This run uses the IHP SG13G2 PDK with a modified .lib file. The gates' delay, capacitance and power values were changed, so the results differ from those of the original IHP SG13G2. The other PDK files (.lef, .gds, wire RC) are unchanged.

`config.mk`:
```
export PLATFORM = ihp-sg13g2
export DESIGN_NAME = uart_rx_frontend
export DESIGN_NICKNAME = d
export VERILOG_FILES = /design/src/rtl/uart_rx_frontend.sv
export SDC_FILE = /design/constraint.sdc
export NUM_CORES = 1
export LEC_CHECK = 0
export BUFFER_PORTS_ARGS = -buffer_cell sg13g2_buf_4
export CORE_MARGIN = 25
export CORE_UTILIZATION = 52
export CTS_CLUSTER_DIAMETER = 30
export DETAILED_ROUTE_END_ITERATION = 8
export GPL_TIMING_DRIVEN = 0
export LIB_FILES = /design/modified/sg13g2_stdcell_typ_1p20V_25C.lib
export MAX_ROUTING_LAYER = Metal4
export PLACE_DENSITY = 0.76
export SYNTH_ARGS = -nofsm -noshare
export SYNTH_HDL_FRONTEND = slang
export SYNTH_SLANG_ARGS = --single-unit
export TNS_END_PERCENT = 50
```
`constraint.sdc`:
```
create_clock -name clk -period 1.78 [get_ports clk]
set_input_delay 0.267 -clock clk [delete_from_list [all_inputs] [get_ports clk]]
set_output_delay 0.267 -clock clk [all_outputs]
set_load 0.1 [all_outputs]
```
`src/rtl/uart_rx_frontend.sv`:
```
// uart_rx_frontend: oversampling UART receiver front end (8N1, or 8E1 with
// UART_RX_PARITY_EN defined).
//   clk        system clock, rising edge
//   nrst       asynchronous active-low reset
//   rx         asynchronous serial line, idle high, LSB first
//   data_out   last good byte, held until the next good frame
//   data_valid one-cycle strobe, data_out is new
//   frame_err  one-cycle strobe, stop bit sampled low
//   parity_err one-cycle strobe, even-parity mismatch (0 unless UART_RX_PARITY_EN)
//   busy       high whenever the receiver is not idle
module uart_rx_frontend #(
  parameter int unsigned CLKS_PER_BIT = 1250
) (
  input  logic       clk,
  input  logic       nrst,
  input  logic       rx,
  output logic [7:0] data_out,
  output logic       data_valid,
  output logic       frame_err,
  output logic       parity_err,
  output logic       busy
);

  localparam int unsigned TW = (CLKS_PER_BIT > 1) ? $clog2(CLKS_PER_BIT) : 1;
  localparam logic [TW-1:0] BIT_LAST  = TW'(CLKS_PER_BIT - 1);
  localparam logic [TW-1:0] HALF_LAST = TW'(CLKS_PER_BIT / 2 - 1);

  typedef enum logic [2:0] {
    IDLE      = 3'd0,
    START     = 3'd1,
    DATA      = 3'd2,
    PARITY    = 3'd3,
    STOP      = 3'd4,
    WAIT_HIGH = 3'd5
  } state_t;

  logic rx_m, rx_s, rx_d;

  state_t        state_q, state_n;
  logic [TW-1:0] timer_q, timer_n;
  logic [2:0]    idx_q, idx_n;
  logic [7:0]    shreg_q, shreg_n;
  logic [7:0]    data_n;
  logic          dv_n, fe_n, pe_n, busy_n;
`ifdef UART_RX_PARITY_EN
  logic          par_bad_q, par_bad_n;
`endif

  // Two-flop synchronizer plus one delay stage for falling-edge detection
  always_ff @(posedge clk or negedge nrst) begin
    if (!nrst) begin
      rx_m <= 1'b1;
      rx_s <= 1'b1;
      rx_d <= 1'b1;
    end else begin
      rx_m <= rx;
      rx_s <= rx_m;
      rx_d <= rx_s;
    end
  end

  // State, datapath and registered outputs
  always_ff @(posedge clk or negedge nrst) begin
    if (!nrst) begin
      state_q    <= IDLE;
      timer_q    <= '0;
      idx_q      <= '0;
      shreg_q    <= '0;
      data_out   <= '0;
      data_valid <= 1'b0;
      frame_err  <= 1'b0;
      parity_err <= 1'b0;
      busy       <= 1'b0;
`ifdef UART_RX_PARITY_EN
      par_bad_q  <= 1'b0;
`endif
    end else begin
      state_q    <= state_n;
      timer_q    <= timer_n;
      idx_q      <= idx_n;
      shreg_q    <= shreg_n;
      data_out   <= data_n;
      data_valid <= dv_n;
      frame_err  <= fe_n;
      parity_err <= pe_n;
      busy       <= busy_n;
`ifdef UART_RX_PARITY_EN
      par_bad_q  <= par_bad_n;
`endif
    end
  end

  // Next-state and output logic
  always_comb begin
    state_n = state_q;
    timer_n = timer_q;
    idx_n   = idx_q;
    shreg_n = shreg_q;
    data_n  = data_out;
    dv_n    = 1'b0;
    fe_n    = 1'b0;
    pe_n    = 1'b0;
`ifdef UART_RX_PARITY_EN
    par_bad_n = par_bad_q;
`endif

    case (state_q)
      IDLE: begin
        timer_n = '0;
        idx_n   = '0;
        if (rx_d && !rx_s) state_n = START;
      end

      // Mid-start-bit check rejects glitches shorter than half a bit
      START: begin
        if (timer_q == HALF_LAST) begin
          timer_n = '0;
          idx_n   = '0;
          state_n = rx_s ? IDLE : DATA;
`ifdef UART_RX_PARITY_EN
          par_bad_n = 1'b0;
`endif
        end else begin
          timer_n = timer_q + TW'(1);
        end
      end

      DATA: begin
        if (timer_q == BIT_LAST) begin
          shreg_n[idx_q] = rx_s;
          timer_n        = '0;
          idx_n          = idx_q + 3'd1;
          if (idx_q == 3'd7) begin
`ifdef UART_RX_PARITY_EN
            state_n = PARITY;
`else
            state_n = STOP;
`endif
          end
        end else begin
          timer_n = timer_q + TW'(1);
        end
      end

      PARITY: begin
`ifdef UART_RX_PARITY_EN
        if (timer_q == BIT_LAST) begin
          par_bad_n = rx_s ^ (^shreg_q);
          timer_n   = '0;
          state_n   = STOP;
        end else begin
          timer_n = timer_q + TW'(1);
        end
`else
        timer_n = '0;
        state_n = IDLE;
`endif
      end

      // Leaves at mid-stop-bit so a back-to-back start edge is not missed
      STOP: begin
        if (timer_q == BIT_LAST) begin
          timer_n = '0;
          if (!rx_s) begin
            fe_n    = 1'b1;
            state_n = WAIT_HIGH;
`ifdef UART_RX_PARITY_EN
          end else if (par_bad_q) begin
            pe_n    = 1'b1;
            state_n = IDLE;
`endif
          end else begin
            data_n  = shreg_q;
            dv_n    = 1'b1;
            state_n = IDLE;
          end
        end else begin
          timer_n = timer_q + TW'(1);
        end
      end

      // Hold off through a break until the line returns high
      WAIT_HIGH: begin
        timer_n = '0;
        if (rx_s) state_n = IDLE;
      end

      default: begin
        timer_n = '0;
        idx_n   = '0;
        state_n = IDLE;
      end
    endcase

    busy_n = (state_n != IDLE);
  end

endmodule

```
`ihp-sg13g2_excerpts/config.mk`:
```
# Excerpt of ihp-sg13g2/config.mk
# The design's config.mk overrides what is set with ?=.
export DONT_USE_CELLS += \
sg13g2_lgcp_1 \
sg13g2_sighold \
sg13g2_slgcp_1 \
sg13g2_dfrbp_2
export CORE_MARGIN ?= 17.5
export PLACE_DENSITY ?= 0.65
export MIN_ROUTING_LAYER    ?= Metal2
export MAX_ROUTING_LAYER    ?= Metal5
```
`ihp-sg13g2_excerpts/tech.lef`:
```
# Excerpt of ihp-sg13g2/lef/sg13g2_tech.lef
LAYER Metal1
  TYPE ROUTING ;
  DIRECTION HORIZONTAL ;
  PITCH 0.42 ;
  WIDTH 0.16 ;
END Metal1
LAYER Metal2
  TYPE ROUTING ;
  DIRECTION VERTICAL ;
  PITCH 0.48 ;
  WIDTH 0.20 ;
END Metal2
LAYER Metal3
  TYPE ROUTING ;
  DIRECTION HORIZONTAL ;
  PITCH 0.42 ;
  WIDTH 0.20 ;
END Metal3
LAYER Metal4
  TYPE ROUTING ;
  DIRECTION VERTICAL ;
  PITCH 0.48 ;
  WIDTH 0.20 ;
END Metal4
LAYER Metal5
  TYPE ROUTING ;
  DIRECTION HORIZONTAL ;
  PITCH 0.42 ;
  WIDTH 0.20 ;
END Metal5
# Excerpt of ihp-sg13g2/lef/sg13g2_stdcell.lef
SITE CoreSite
  CLASS CORE ;
  SIZE 0.48 BY 3.78 ;
END CoreSite
```
`ihp-sg13g2_excerpts/setRC.tcl`:
```
# Excerpt of ihp-sg13g2/setRC.tcl
# kohm/um and pF/um, for estimates until the routed wires are extracted.
set_layer_rc -layer Metal2 -resistance 2.53519E-03 -capacitance 1.69121E-04
set_layer_rc -layer Metal3 -resistance 1.54329E-03 -capacitance 1.82832E-04
set_layer_rc -layer Metal4 -resistance 6.31424E-04 -capacitance 1.66454E-04
set_layer_rc -layer Metal5 -resistance 6.84051E-04 -capacitance 8.57431E-05
set_wire_rc -signal -resistance 2.07259E-03 -capacitance 1.73072E-04
set_wire_rc -clock -resistance 2.48603E-03 -capacitance 1.44812E-04
```
`ihp-sg13g2_excerpts/modified/cells.lib`:
```
/* modified .lib: these are not the original PDK's values */
/* Excerpt of the modified library that the flow read. It holds, for a selection of cell families,
   the type with the most total area after synthesis (run 1). Some cells of the worst setup path
   after synthesis (run 1) are included. Delay tables are given for some arcs of that path, cut to
   the rows and columns near its slews and loads. Of an arc's conditions, only those that set its
   delay on the path are kept. The other tables are samples, cut to their first index points. Other
   cells, attributes and tables are omitted. */
/* /design/modified/sg13g2_stdcell_typ_1p20V_25C.lib (modified) */
library (sg13g2_stdcell_typ_1p20V_25C) {
  delay_model : table_lookup;
  capacitive_load_unit (1,pf);
  leakage_power_unit : "1pW";
  time_unit : "1ns";
  voltage_unit : "1V";
  input_threshold_pct_fall : 50;
  input_threshold_pct_rise : 50;
  nom_voltage : 1.2;
  output_threshold_pct_fall : 50;
  output_threshold_pct_rise : 50;
  slew_lower_threshold_pct_fall : 20;
  slew_lower_threshold_pct_rise : 20;
  slew_upper_threshold_pct_fall : 80;
  slew_upper_threshold_pct_rise : 80;
  power_lut_template (POWER_7x7ds1) {
    variable_1 : input_transition_time;
    variable_2 : total_output_net_capacitance;
  }
  lu_table_template (TIMING_DELAY_7x7ds1) {
    variable_1 : input_net_transition;
    variable_2 : total_output_net_capacitance;
  }
  power_lut_template (passive_POWER_7x1ds1) {
    variable_1 : input_transition_time;
  }
  cell (sg13g2_a21oi_1) {
    area : 9.072;
    cell_leakage_power : 137.372;
    pin (Y) {
      direction : "output";
      function : "!((A1*A2)+B1)";
      timing () {
        related_pin : "A2";
        timing_sense : negative_unate;
        timing_type : combinational;
        cell_fall (TIMING_DELAY_7x7ds1) {
          index_1 ("0.174, 0.3294, 0.6408, 1.263");
          index_2 ("0.001, 0.0234");
          values ( \
            "0.157304, 0.357628", \
            "0.202592, 0.449362", \
            "0.264178, 0.593096", \
            "0.345713, 0.806009" \
          );
        }
      }
    }
    pin (A1) {
      direction : "input";
      capacitance : 0.0030742;
    }
    pin (A2) {
      direction : "input";
      capacitance : 0.00311048;
    }
    pin (B1) {
      direction : "input";
      capacitance : 0.00293586;
    }
  }
  cell (sg13g2_a221oi_1) {
    area : 14.5152;
    pin (Y) {
      direction : "output";
      function : "!((A1*A2)+(B1*B2)+C1)";
      timing () {
        related_pin : "A1";
        timing_sense : negative_unate;
        timing_type : combinational;
        when : "(A2 * B1 * !B2 * !C1)";
        cell_rise (TIMING_DELAY_7x7ds1) {
          index_1 ("0.0186, 0.0966, 0.174");
          index_2 ("0.001, 0.0234, 0.039");
          values ( \
            "0.183679, 0.528642, 0.765264", \
            "0.232436, 0.581016, 0.818226", \
            "0.266275, 0.620495, 0.858209" \
          );
        }
      }
    }
    pin (A1) {
      direction : "input";
      capacitance : 0.00302588;
    }
    pin (A2) {
      direction : "input";
      capacitance : 0.00306252;
    }
    pin (B1) {
      direction : "input";
      capacitance : 0.00298302;
    }
    pin (B2) {
      direction : "input";
      capacitance : 0.003081;
    }
    pin (C1) {
      direction : "input";
      capacitance : 0.00291302;
    }
  }
  cell (sg13g2_and4_1) {
    area : 14.5152;
    cell_leakage_power : 203.558;
    pin (X) {
      direction : "output";
      function : "(A*B*C*D)";
      timing () {
        related_pin : "A";
        timing_sense : positive_unate;
        timing_type : combinational;
        cell_rise (TIMING_DELAY_7x7ds1) {
          index_1 ("0.0186, 0.0966");
          index_2 ("0.001, 0.0234");
          values ( \
            "0.152469, 0.263511", \
            "0.192772, 0.304733" \
          );
        }
      }
    }
    pin (A) {
      direction : "input";
      capacitance : 0.00303331;
    }
    pin (B) {
      direction : "input";
      capacitance : 0.00319461;
    }
    pin (C) {
      direction : "input";
      capacitance : 0.00318872;
    }
    pin (D) {
      direction : "input";
      capacitance : 0.00319891;
    }
  }
  cell (sg13g2_buf_1) {
    area : 7.2576;
    cell_leakage_power : 127.968;
    pin (X) {
      direction : "output";
      function : "A";
      timing () {
        related_pin : "A";
        timing_sense : positive_unate;
        timing_type : combinational;
        cell_rise (TIMING_DELAY_7x7ds1) {
          index_1 ("0.0186, 0.0966");
          index_2 ("0.001, 0.0234, 0.039");
          values ( \
            "0.0591441, 0.137225, 0.18908", \
            "0.0987394, 0.177581, 0.229521" \
          );
        }
      }
    }
    pin (A) {
      direction : "input";
      capacitance : 0.00330455;
    }
  }
  cell (sg13g2_dfrbpq_1) {
    area : 48.9888;
    cell_leakage_power : 413.518;
    pin (Q) {
      direction : "output";
      function : "IQ";
      timing () {
        related_pin : "CLK";
        timing_sense : non_unate;
        timing_type : rising_edge;
        cell_rise (TIMING_DELAY_7x7ds1) {
          index_1 ("0.0186, 0.0966");
          index_2 ("0.0234, 0.039");
          values ( \
            "0.265867, 0.317846", \
            "0.311642, 0.363761" \
          );
        }
      }
    }
    pin (CLK) {
      direction : "input";
      capacitance : 0.00351749;
      internal_power () {
        rise_power (passive_POWER_7x1ds1) {
          index_1 ("0.0186, 0.0966, 0.174");
          values ( \
            "0.013698, 0.013219, 0.0132518" \
          );
        }
      }
    }
    pin (D) {
      direction : "input";
      capacitance : 0.00180292;
    }
    pin (RESET_B) {
      direction : "input";
      capacitance : 0.00646006;
    }
    ff (IQ,IQN) {
      clear : "RESET_B'";
      clocked_on : "CLK";
      next_state : "D";
    }
  }
  cell (sg13g2_inv_1) {
    area : 5.4432;
    cell_leakage_power : 64.8933;
    pin (Y) {
      direction : "output";
      function : "!(A)";
      timing () {
        related_pin : "A";
        timing_sense : negative_unate;
        timing_type : combinational;
        cell_rise (TIMING_DELAY_7x7ds1) {
          index_1 ("0.0186, 0.0966");
          index_2 ("0.001, 0.0234, 0.039");
          values ( \
            "0.0232381, 0.0959335, 0.144795", \
            "0.0450117, 0.143938, 0.194746" \
          );
        }
      }
    }
    pin (A) {
      direction : "input";
      capacitance : 0.00298215;
    }
  }
  cell (sg13g2_mux2_1) {
    area : 18.144;
    cell_leakage_power : 312.851;
    pin (X) {
      direction : "output";
      function : "(!S*A0)+(S*A1)";
      timing () {
        related_pin : "A0";
        timing_sense : positive_unate;
        timing_type : combinational;
        cell_rise (TIMING_DELAY_7x7ds1) {
          index_1 ("0.0186, 0.0966");
          index_2 ("0.001, 0.0234");
          values ( \
            "0.102647, 0.1944", \
            "0.148788, 0.240974" \
          );
        }
      }
      internal_power () {
        related_pin : "S";
        rise_power (POWER_7x7ds1) {
          index_1 ("0.0186, 0.0966, 0.174");
          index_2 ("0.001, 0.0234");
          values ( \
            "0.011346, 0.0118217", \
            "0.0112318, 0.0116834", \
            "0.0111928, 0.0115559" \
          );
        }
      }
    }
    pin (A0) {
      direction : "input";
      capacitance : 0.0035313;
    }
    pin (A1) {
      direction : "input";
      capacitance : 0.00366345;
    }
    pin (S) {
      direction : "input";
      capacitance : 0.00641389;
    }
  }
  cell (sg13g2_nand2_1) {
    area : 7.2576;
    pin (Y) {
      direction : "output";
      function : "!(A*B)";
      timing () {
        related_pin : "B";
        timing_sense : negative_unate;
        timing_type : combinational;
        cell_fall (TIMING_DELAY_7x7ds1) {
          index_1 ("0.0966, 0.174");
          index_2 ("0.001, 0.0234");
          values ( \
            "0.112822, 0.311963", \
            "0.139806, 0.371119" \
          );
        }
      }
    }
    pin (A) {
      direction : "input";
      capacitance : 0.00378057;
    }
    pin (B) {
      direction : "input";
      capacitance : 0.00390134;
    }
  }
  cell (sg13g2_nand2_2) {
    area : 10.8864;
    pin (Y) {
      direction : "output";
      function : "!(A*B)";
      timing () {
        related_pin : "B";
        timing_sense : negative_unate;
        timing_type : combinational;
        cell_fall (TIMING_DELAY_7x7ds1) {
          index_1 ("0.3294, 0.6408, 1.263");
          index_2 ("0.001, 0.0468, 0.078");
          values ( \
            "0.165257, 0.479117, 0.627833", \
            "0.206292, 0.632167, 0.814756", \
            "0.266934, 0.859563, 1.09735" \
          );
        }
      }
    }
    pin (A) {
      direction : "input";
      capacitance : 0.00732502;
    }
    pin (B) {
      direction : "input";
      capacitance : 0.0074842;
    }
  }
  cell (sg13g2_nand3_1) {
    area : 9.072;
    cell_leakage_power : 81.0819;
    pin (Y) {
      direction : "output";
      function : "!(A*B*C)";
    }
    pin (A) {
      direction : "input";
      capacitance : 0.0037725;
    }
    pin (B) {
      direction : "input";
      capacitance : 0.00394243;
    }
    pin (C) {
      direction : "input";
      capacitance : 0.00390271;
    }
  }
  cell (sg13g2_nor2_1) {
    area : 7.2576;
    cell_leakage_power : 116.922;
    pin (Y) {
      direction : "output";
      function : "!(A+B)";
      internal_power () {
        related_pin : "B";
        rise_power (POWER_7x7ds1) {
          index_1 ("0.0186, 0.0966");
          index_2 ("0.001, 0.0234");
          values ( \
            "0.00244761, 0.00290542", \
            "0.00235621, 0.00262787" \
          );
        }
      }
    }
    pin (A) {
      direction : "input";
      capacitance : 0.00352719;
    }
    pin (B) {
      direction : "input";
      capacitance : 0.00338611;
    }
  }
  cell (sg13g2_nor4_1) {
    area : 10.8864;
    pin (Y) {
      direction : "output";
      function : "!(A+B+C+D)";
      timing () {
        related_pin : "D";
        timing_sense : negative_unate;
        timing_type : combinational;
        cell_rise (TIMING_DELAY_7x7ds1) {
          index_1 ("0.0186, 0.0966");
          index_2 ("0.001, 0.0234");
          values ( \
            "0.0848261, 0.405414", \
            "0.113931, 0.43573" \
          );
        }
      }
    }
    pin (A) {
      direction : "input";
      capacitance : 0.00346463;
    }
    pin (B) {
      direction : "input";
      capacitance : 0.00348348;
    }
    pin (C) {
      direction : "input";
      capacitance : 0.0034479;
    }
    pin (D) {
      direction : "input";
      capacitance : 0.0032858;
    }
  }
  cell (sg13g2_o21ai_1) {
    area : 9.072;
    cell_leakage_power : 219.087;
    pin (Y) {
      direction : "output";
      function : "!((A1+A2)*B1)";
      timing () {
        related_pin : "A1";
        timing_sense : negative_unate;
        timing_type : combinational;
        cell_rise (TIMING_DELAY_7x7ds1) {
          index_1 ("0.0186, 0.0966");
          index_2 ("0.001, 0.0234");
          values ( \
            "0.104273, 0.348858", \
            "0.148743, 0.39941" \
          );
        }
      }
    }
    pin (A1) {
      direction : "input";
      capacitance : 0.00465274;
    }
    pin (A2) {
      direction : "input";
      capacitance : 0.00461003;
    }
    pin (B1) {
      direction : "input";
      capacitance : 0.00442929;
    }
  }
  cell (sg13g2_or2_1) {
    area : 9.072;
    cell_leakage_power : 180.385;
    pin (X) {
      direction : "output";
      function : "(A+B)";
      timing () {
        related_pin : "A";
        timing_sense : positive_unate;
        timing_type : combinational;
        cell_rise (TIMING_DELAY_7x7ds1) {
          index_1 ("0.0186, 0.0966, 0.174");
          index_2 ("0.001, 0.0234");
          values ( \
            "0.0698947, 0.151703", \
            "0.115978, 0.198435", \
            "0.145696, 0.229231" \
          );
        }
      }
    }
    pin (A) {
      direction : "input";
      capacitance : 0.00291312;
    }
    pin (B) {
      direction : "input";
      capacitance : 0.0027106;
    }
  }
  cell (sg13g2_tielo) {
    area : 7.2576;
    cell_leakage_power : 101.234;
    pin (L_LO) {
      direction : "output";
      function : "0";
    }
  }
  cell (sg13g2_xor2_1) {
    area : 14.5152;
    cell_leakage_power : 249.503;
    pin (X) {
      direction : "output";
      function : "(A^B)";
      timing () {
        related_pin : "A";
        timing_sense : non_unate;
        timing_type : combinational;
        cell_rise (TIMING_DELAY_7x7ds1) {
          index_1 ("0.0186, 0.0966");
          index_2 ("0.001, 0.0234, 0.039");
          values ( \
            "0.0769313, 0.249774, 0.368153", \
            "0.114415, 0.293135, 0.411899" \
          );
        }
      }
    }
    pin (A) {
      direction : "input";
      capacitance : 0.00591763;
    }
    pin (B) {
      direction : "input";
      capacitance : 0.00528968;
    }
  }
}
```
Results with the modified .lib:
-- Use of the excerpt's cells after synthesis (run 1)
- cells by type (cell type ; number ; area of all instances (um^2)):
    dfrbpq_1 ; 39 ; 1910.6
    mux2_1 ; 16 ; 290.3
    nor2_1 ; 21 ; 152.4
    xor2_1 ; 7 ; 101.6
    a21oi_1 ; 8 ; 72.6
    nand3_1 ; 8 ; 72.6
    nand2_1 ; 7 ; 50.8
    o21ai_1 ; 5 ; 45.4
    and4_1 ; 3 ; 43.5
    inv_1 ; 6 ; 32.7
    buf_1 ; 4 ; 29.0
    nor4_1 ; 2 ; 21.8
    a221oi_1 ; 1 ; 14.5
    nand2_2 ; 1 ; 10.9
    or2_1 ; 1 ; 9.1
    tielo ; 1 ; 7.3
    other types (12) ; 32 ; 371.8
    total ; 162 ; 3236.8

-- Cell delays on the worst setup path before layout (run 1)
OpenSTA, ideal clock, no wires.
- kind: register -> register
- clock arrival at the launching flip-flop: 0.0000 ns
- arc by arc (cell type ; pins ; transitions ; slew at the input (ns) ; load (pF) ; cell delay (ns)):
    dfrbpq_1 ; CLK to Q ; rise to rise ; 0.0000 ; 0.0245 ; 0.2587
    nand2_1 ; B to Y ; rise to fall ; 0.1291 ; 0.0032 ; 0.1448
    nor4_1 ; D to Y ; fall to rise ; 0.0853 ; 0.0142 ; 0.2993
    nand2_2 ; B to Y ; rise to fall ; 0.3530 ; 0.0093 ; 0.2271
    a221oi_1 ; A1 to Y ; fall to rise ; 0.1488 ; 0.0113 ; 0.4168
    a21oi_1 ; A2 to Y ; rise to fall ; 0.3638 ; 0.0018 ; 0.2187
- arrival time: 1.5653 ns
- data required time: 1.5922 ns
- path slack: 0.0269 ns

Results with the modified .lib:
==> flow_summary.json, run 1 <==
{
  "peakVddDrop_v": 0.00608,
  "grt_pass1_vias": 1393,
  "cts_hold_buf": 0,
  "tns_ns": -0.0745,
  "antennaDiodeCount": 0,
  "synth_common_cells": "39 x dfrbpq_1, 21 x nor2_1, 16 x mux2_1",
  "grt_max_degree": 9,
  "drc": 0,
  "placedInstanceArea_sq_mm": 0.00351,
  "routedWlPerCell_microns": 25.4,
  "post-dp-hpwl_mm": 3.77,
  "fp.dieW_microns": 129,
  "cts_buffers": 9,
  "root_buffer": "buf_4",
  "cts_sinks": 39,
  "crit_fanout": 8,
  "cts_tree": "done",
  "path_class": "flip-flop to flip-flop",
  "layout-drive-gt1-share": 0.271,
  "start_kind": "flip-flop",
  "h-tree-depth": 3,
  "period_share": 1.02,
  "yosysMostFrequentCell": "dfrbpq_1",
  "drt_iter0_markers": 169,
  "vias_per_cell": 6.39,
  "grt_setup_unrepaired": "yes",
  "dr.pass1.iters": 4,
  "synth_flop_cell": "dfrbpq_1",
  "synth_area_sq_mm": 0.00324,
  "start_util": 0.547,
  "clock_latency_ns": 0.30,
  "yosysTopAreaCellShare": 0.590,
  "die_height_microns": 129,
  "setup_viol_count_final": 3,
  "synth_area_per_cell_sq_um": 20.0,
  "drv_fanout": 0,
  "layout_setup_ws_ns": -0.0354,
  "n_fill_cell": 267,
  "status": "complete, but fails checks",
  "fin_hold_ws_ns": 0.100,
  "slew_violations": 0,
  "coreArea_sq_mm": 0.00591,
  "clk_pin_slew_ns": 0.06,
  "area.growth.synth_to_final_pct": 22.0,
  "violations": "setup timing",
  "yosysWarnings": 1,
  "mappedNetlistNets": 165,
  "hold_path.class": "primary input to flip-flop",
  "finalHoldViolCount": 0,
  "grt_overflow_total": 0,
  "tightest_slew_ns": 0.360,
  "wl_metal2_mm": 3.10,
  "synth_seq_cells": 39,
  "total_leakage_power_nw": 229,
  "synth.area.top_cells": "dfrbpq_1 59%, mux2_1 9.0%, nor2_1 4.7%, xor2_1 3.1%, a21oi_1 2.2%",
  "antenna_found_initial": 0,
  "worst_ep_arrival_time_ns": 1.92,
  "ant_nets": 0,
  "wl_mm": 5.61,
  "ioPinCount": 15,
  "powerDensity_mw_per_mm2": 585,
  "period_minus_slack_ns": 1.82,
  "synth_top_area_cell": "dfrbpq_1",
  "metal4_length_microns": 242,
  "fmax_mhz": 551,
  "clock_path_buffers": 2,
  "yosys.cell_types.count": 28,
  "ys_seq_area_frac": 0.590,
  "place_ws_ns": -0.308,
  "skew_ns": 0.00567,
  "end_kind": "flip-flop",
  "wl_metal3_mm": 2.27,
  "dr_total_vias": 1412,
  "grt_use_total": 0.0690,
  "critical_path_required_ns": 1.88,
  "place.gp.congestion": 0.543,
  "rows": 20,
  "max_cap_viol_count": 0,
  "tapCellCount": 0,
  "dieArea_sq_mm": 0.0166,
  "synthesis.instances": 162,
  "nets": 225,
  "slew_headroom": 0.856,
  "port_buffers": 13,
  "fin_area_sq_mm": 0.00395,
  "grt_pass1_wl_mm": 8.91
}
==> cells by family after synthesis <==
logic type,synth area share
other,0.00224
xor gates and xnor gates,0.0448
buffers and inverters,0.0235
and+or+nand+nor,0.198
AOI/OAI and AO/OA,0.0510
muxes,0.0897
DFF,0.590
==> critical path: stages, from the launching register on <==
cell and delay (ns):
dfrbpq_2 0.24, nor4_2 0.21, and3_1 0.25, buf_8 0.13, nand4_1 0.28, a21oi_2 0.25
nand4_1 0.26
==> state kept, by name, indices dropped and copies added, names as in the netlist <==
signal,count
timer_q,11
data_out,8
shreg_q,8
idx_q,3
state_q,3
busy,1
data_valid,1
frame_err,1
rx_d,1
rx_m,1
rx_s,1
==> final timing paths <==
| kind | cells past startpoint | start | to | slack (ns) |
|---|---|---|---|---|
| worst max-delay path | 6 | timer_q[3] | busy | -0.04 |
| worst min-delay path | 2 | rx | rx_m | 0.10 |
| worst max register to register | 6 | timer_q[3] | busy | -0.04 |
| worst min register to register | 0 | rx_m | rx_s | 0.25 |
| max in group asynchronous | 4 | nrst | shreg_q[1] | 0.52 |
| min in group asynchronous | 2 | nrst | timer_q[7] | 0.41 |
==> stage by stage <==
step / power [mW] / std cells / util
3_5_place_dp: 1.78 / 186 / 0.593
6_report: 2.31 / 221 / 0.667
2_1_floorplan: 1.73 / 162 / -
5_1_grt: 2.38 / 221 / 0.667
3_3_place_gp: 1.77 / 175 / 0.579
4_1_cts: 2.28 / 211 / 0.644
==> per-layer routing <==
layer / vias to the layer above / global-route usage / share of wire
Metal2: 649 / 0.139 / 0.55
Metal1: 715 / - / -
Metal3: 48 / 0.0678 / 0.40
Metal4: 0 / 0.000856 / 0.043
Metal5: - / - / 0
==> final cells by class <==
class	count	area, sq um	area share
multi-input combinational	111	1310	0.331
inverter	6	32.7	0.00827
sequential	39	1930	0.488
tie	1	7.26	0.00184
clock buffer	10	140	0.0354
timing repair buffer	49	481	0.122
buffer	5	54.4	0.0138
==> placed cells by master, fill, tap and decap left out, drive strengths merged <==
| master | netlist | layout |
|---|---|---|
| nand3b | 2 | 2 |
| nand3 | 8 | 8 |
| nor4 | 4 | 4 |
| nor2 | 21 | 21 |
| a21oi | 8 | 8 |
| nor2b | 3 | 3 |
| mux2 | 16 | 16 |
| and4 | 4 | 4 |
| nand2b | 6 | 6 |
| o21ai | 5 | 5 |
| buf | 5 | 64 |
| inv | 6 | 6 |
| tielo | 1 | 1 |
| a22oi | 3 | 3 |
| dfrbpq | 39 | 39 |
| a221oi | 1 | 1 |
| nand2 | 8 | 8 |
| and3 | 1 | 1 |
| xnor2 | 3 | 3 |
| and2 | 1 | 1 |
| xor2 | 7 | 7 |
| or2 | 1 | 1 |
| nand4 | 6 | 6 |
| nor3 | 3 | 3 |
==> where the power goes <==
group	internal [mW]	switching (mW)	total, mW
clock	0.268	0.227	0.495
combinational	0.0893	0.0996	0.189
sequential	1.57	0.0595	1.63
total	1.92	0.386	2.31
==> timing repair <==
action | 4_1_cts | 5_1_grt
resized for setup | 14 | 20
setup buffers | 15 | 10
setup endpoints to repair | 23 | 26
pin swaps | 13 | 15
Power figures use the tool's default switching activity.
==> run 2, diff against run 1 <==
CORE_UTILIZATION = 58   (was 52)
PLACE_DENSITY = 0.81   (was 0.76)
clock period = 1.7 ns   (was 1.78 ns; I/O delays follow)
Results with the modified .lib:
==> flow_summary.json, run 2 (synthesis gave the netlist of run 1 again) <==
{
  "hold_path.class": "primary input to flip-flop",
  "routedWlPerCell_microns": 25.9,
  "holdCritStartpoint": "rx",
  "fp.dieW_microns": 125,
  "clock_path_buffers": 2,
  "grt_overflow_total": 0,
  "vias_per_cell": 6.54,
  "dr_total_vias": 1472,
  "h-tree-depth": 3,
  "cts_sinks": 39,
  "reg_top3": "timer_q x11, data_out x8, shreg_q x8",
  "dieArea_sq_mm": 0.0156,
  "reg2reg_depth": 7,
  "ff_latch_area_sq_mm": 0.00193,
  "fmax_mhz": 543,
  "grt_setup_unrepaired": "yes",
  "dr.pass1.iters": 4,
  "hold_depth": 2,
  "grt_max_degree": 9,
  "coreArea_sq_mm": 0.00531,
  "start_util": 0.610,
  "grt_pass1_vias": 1373,
  "grt_use_total": 0.0700,
  "total_leakage_power_nw": 162,
  "ant_nets": 0,
  "largest_reg_flops": 11,
  "post-dp-hpwl_mm": 3.83,
  "slew_headroom": 0.863,
  "root_buffer": "buf_4",
  "skew_ns": 0.00902,
  "start_kind": "flip-flop",
  "crit_fanout": 5,
  "r2r_slack_ns": -0.14,
  "crit_chain": "nor4_2, nand3_1, buf_2, nor4_2, buf_2, nand3_1, mux2_1",
  "r2r-end": "shreg_q[5]",
  "wl_mm": 5.82,
  "critical_path_required_ns": 1.86,
  "status": "complete, but fails checks",
  "layout_setup_ws_ns": -0.140,
  "die_height_microns": 125,
  "ioPinCount": 15,
  "finalHoldViolCount": 0,
  "clock_latency_ns": 0.31,
  "place.gp.congestion": 0.591,
  "layout_commonest_cell": "dfrbpq_1",
  "violations": "setup timing",
  "final_cell_mix": "30 x dfrbpq_1, 29 x buf_1, 23 x buf_4",
  "tapCellCount": 0,
  "worst_ep_arrival_time_ns": 2.00,
  "regMostFlops": "timer_q",
  "antenna_found_initial": 0,
  "end_kind": "flip-flop",
  "min_to": "rx_m",
  "grt_pass1_wl_mm": 8.67,
  "multi_input_comb_area_sq_mm": 0.00132,
  "period_minus_slack_ns": 1.84,
  "r2r_start": "timer_q[8]",
  "totalPowerFinal_mw": 2.43,
  "cpMaxStageDelayCell": "mux2_1",
  "peakVddDrop_v": 0.00598,
  "period_share": 1.08,
  "layout-drive-gt1-share": 0.280,
  "n_fill_cell": 209,
  "tns_ns": -0.965,
  "rows": 19,
  "drc": 0,
  "critPathMaxStageDelay_ns": 0.25,
  "drv_fanout": 0,
  "drt_iter0_markers": 163,
  "cts_buffers": 9,
  "powerDensity_mw_per_mm2": 611,
  "tightest_slew_ns": 0.344,
  "clk_pin_slew_ns": 0.05,
  "nets": 223,
  "area.growth.synth_to_final_pct": 23.0,
  "slew_violations": 0,
  "max_cap_viol_count": 0,
  "port_buffers": 13,
  "cts_tree": "done",
  "path_class": "flip-flop to flip-flop",
  "setup_viol_count_final": 12,
  "antennaDiodeCount": 0
}
-- run 2: final cells by class --
class	instances	area share
plain buffers	5	0.0137
clock inverters	6	0.00820
flip-flops and latches	39	0.484
tie cells	1	0.00182
repair buffers	47	0.118
clock buffers	10	0.0351
inverters	6	0.00820
multi-input cells	111	0.331
-- run 2: how the worst max path moves through the flow --
stage,start,end
6_report,timer_q[8],shreg_q[5]
5_1_grt,timer_q[8],shreg_q[5]
4_1_cts,timer_q[2],shreg_q[5]
3_5_place_dp,state_q[2],data_out[2]
3_3_place_gp,timer_q[2],idx_q[0]
2_1_floorplan,timer_q[8],idx_q[0]
-- run 2: metrics by stage --
step	instances	cell area, sq um	setup WS (ns)	hold slack, ns	util
floorplan	162	3260	0.00238	0.223	-
global placement	175	3450	-0.206	0.225	0.650
detailed placement	186	3530	-0.437	0.225	0.665
CTS	212	3830	-0.128	0.0859	0.721
global route	225	3980	-0.225	0.0691	0.750
finish	225	3980	-0.140	0.0941	0.750
-- run 2: repair_timing --
item	in CTS	in global routing
endpoints found under the setup margin	24	33
gates resized for setup	14	17
hold buffers	0	0
setup buffers	10	13
pin swaps	14	20
-- run 2: power breakdown --
| group | switching [mW] | internal (mW) |
|---|---|---|
| combinational | 0.102 | 0.0864 |
| sequential | 0.0603 | 1.64 |
| clock | 0.254 | 0.291 |
-- run 2: routing by layer --
metal | wire (microns) | GRT usage | up-vias
Metal5 | 0 | - | -
Metal4 | 346 | 0.000593 | 0
Metal1 | - | - | 717
Metal2 | 3190 | 0.144 | 681
Metal3 | 2280 | 0.0663 | 74
-- run 2: worst max-delay path: cells and delay by family (launching register included) --
kind / cells / cell delay [ns]
and+or+nand+nor: 4 / 0.85
DFF: 1 / 0.24
buffers and inverters: 2 / 0.36
muxes: 1 / 0.25
==> run 3, diff against run 2 <==
SETUP_SLACK_MARGIN = 0.02   (was unset)
Results with the modified .lib:
==> flow_summary.json, run 3 (synthesis gave the netlist of run 1 again) <==
{
  "start_kind": "flip-flop",
  "critical_path_required_ns": 1.85,
  "tapCellCount": 0,
  "p_clk_frac": 0.222,
  "area.growth.synth_to_final_pct": 23.6,
  "vias_per_cell": 6.36,
  "largest_reg_flops": 11,
  "place.gp.congestion": 0.589,
  "final_cell_mix": "31 x dfrbpq_1, 29 x buf_1, 22 x buf_4",
  "coreArea_sq_mm": 0.00531,
  "ant_nets": 0,
  "wl_mm": 5.82,
  "tns_ns": -3.48,
  "drt_iter0_markers": 248,
  "worst_ep_arrival_time_ns": 2.09,
  "fmax_mhz": 516,
  "nets": 223,
  "antennaDiodeCount": 0,
  "crit_chain": "nor4_2, and3_1, buf_8, buf_1, nand4_1, buf_2, buf_8, mux2_1",
  "ff_latch_area_sq_mm": 0.00193,
  "port_buffers": 13,
  "layout_setup_ws_ns": -0.240,
  "slew_headroom": 0.864,
  "grt_overflow_total": 0,
  "reg_top3": "timer_q x11, data_out x8, shreg_q x8",
  "start_util": 0.610,
  "clk_pin_slew_ns": 0.06,
  "fp.dieW_microns": 125,
  "cts_sinks": 39,
  "period_share": 1.14,
  "drc": 0,
  "post-dp-hpwl_mm": 3.81,
  "tightest_slew_ns": 0.340,
  "placedInstanceArea_sq_mm": 0.00353,
  "layout.cells.non_filler": 225,
  "grt_pass1_vias": 1458,
  "grt_setup_unrepaired": "yes",
  "dr_total_vias": 1432,
  "rows": 19,
  "hold_path.class": "primary input to flip-flop",
  "total_leakage_power_nw": 160,
  "powerDensity_mw_per_mm2": 603,
  "clock_latency_ns": 0.30,
  "end_kind": "flip-flop",
  "violations": "setup timing",
  "path_buf_inv": 4,
  "dp_cells": 186,
  "grt_max_degree": 9,
  "slew_violations": 0,
  "seqPwrFrac": 0.703,
  "setup_viol_count_final": 26,
  "internal_power_mw": 2.01,
  "drv_fanout": 0,
  "p_sw_mw": 0.402,
  "layout_commonest_cell": "dfrbpq_1",
  "grt_use_total": 0.0744,
  "ioPinCount": 15,
  "routedWlPerCell_microns": 25.9,
  "root_buffer": "buf_4",
  "status": "complete, but fails checks",
  "cts_tree": "done",
  "layout-drive-gt1-share": 0.267,
  "fin_area_sq_mm": 0.00400,
  "cts_buffers": 9,
  "path_class": "flip-flop to flip-flop",
  "dieArea_sq_mm": 0.0156,
  "n_fill_cell": 206,
  "critPathTopFamily": "simple AND/OR/NAND/NOR gates",
  "multi_input_comb_area_sq_mm": 0.00132,
  "grt_pass1_wl_mm": 9.35,
  "die_height_microns": 125,
  "antenna_found_initial": 0,
  "peakVddDrop_v": 0.00394,
  "regMostFlops": "timer_q",
  "cp_common_cell": "buf_8",
  "period_minus_slack_ns": 1.94,
  "h-tree-depth": 3,
  "fin_hold_ws_ns": 0.0991,
  "dr.pass1.iters": 4,
  "critPathMaxStageDelay_ns": 0.29,
  "p_comb_frac": 0.075,
  "clock_path_buffers": 2,
  "cts_hold_buf": 0,
  "cpMaxStageDelayCell": "nand4_1",
  "totalPowerFinal_mw": 2.41,
  "crit_fanout": 8,
  "switching_share": 0.166,
  "skew_ns": 0.00953,
  "finalHoldViolCount": 0,
  "max_cap_viol_count": 0
}
## run 3: changes by cell type in the layout (fill, tap and decap cells not counted), moves of 2 or more
cell	before	now
a21oi_2	2	5
nand2_1	4	6
nand2_2	4	2
nand2b_1	3	5
a21oi_1	6	3
nand2b_2	3	1
buf_8	2	4
## run 3: per-layer routing
layer	track usage	wire, microns	share of wire
Metal3	0.0754	2360	0.41
Metal5	-	0	0
Metal4	0.00356	589	0.10
Metal2	0.144	2870	0.49
## run 3: area by class of cell
| type | instances | share of cell area |
|---|---|---|
| plain buffers | 5 | 0.0136 |
| clock inverters | 6 | 0.00816 |
| tie cells | 1 | 0.00181 |
| inverters | 6 | 0.00816 |
| clock buffers | 10 | 0.0349 |
| flip-flops and latches | 39 | 0.481 |
| repair buffers | 47 | 0.123 |
| multi-input cells | 111 | 0.329 |
## run 3: path summary, 6_finish.rpt
| path | from | to | slack [ns] | depth (start not counted) |
|---|---|---|---|---|
| worst max register to register | timer_q[2] | data_out[6] | -0.24 | 8 |
| max in group asynchronous | nrst | shreg_q[6] | 0.80 | 3 |
| worst min register to register | rx_m | rx_s | 0.24 | 0 |
| worst min-delay path | rx | rx_m | 0.1 | 2 |
| min in group asynchronous | nrst | shreg_q[7] | 0.46 | 2 |
| worst max-delay path | timer_q[2] | data_out[6] | -0.24 | 8 |
## run 3: timing repair
| item | in CTS | in global routing |
|---|---|---|
| setup buffers | 16 | 11 |
| gates cloned | 0 | 0 |
| pin swaps | 19 | 20 |
| resized for setup | 18 | 10 |
| endpoints found under the setup margin | 26 | 32 |
## run 3: metrics by stage
| stage | util | setup slack [ns] |
|---|---|---|
| 2_1_floorplan | - | 0.00238 |
| 3_3_place_gp | 0.651 | -0.208 |
| 3_5_place_dp | 0.666 | -0.396 |
| 4_1_cts | 0.735 | -0.0854 |
| 5_1_grt | 0.754 | -0.332 |
| 6_report | 0.754 | -0.240 |
## run 3: power by group through the flow
stage          clock network (mW)  registers [mW]  logic, mW
2_1_floorplan                   0            1.71      0.103
3_3_place_gp                    0            1.71      0.146
3_5_place_dp                    0            1.72      0.159
4_1_cts                     0.546            1.70      0.174
5_1_grt                     0.586            1.70      0.198
6_report                    0.536            1.70      0.182
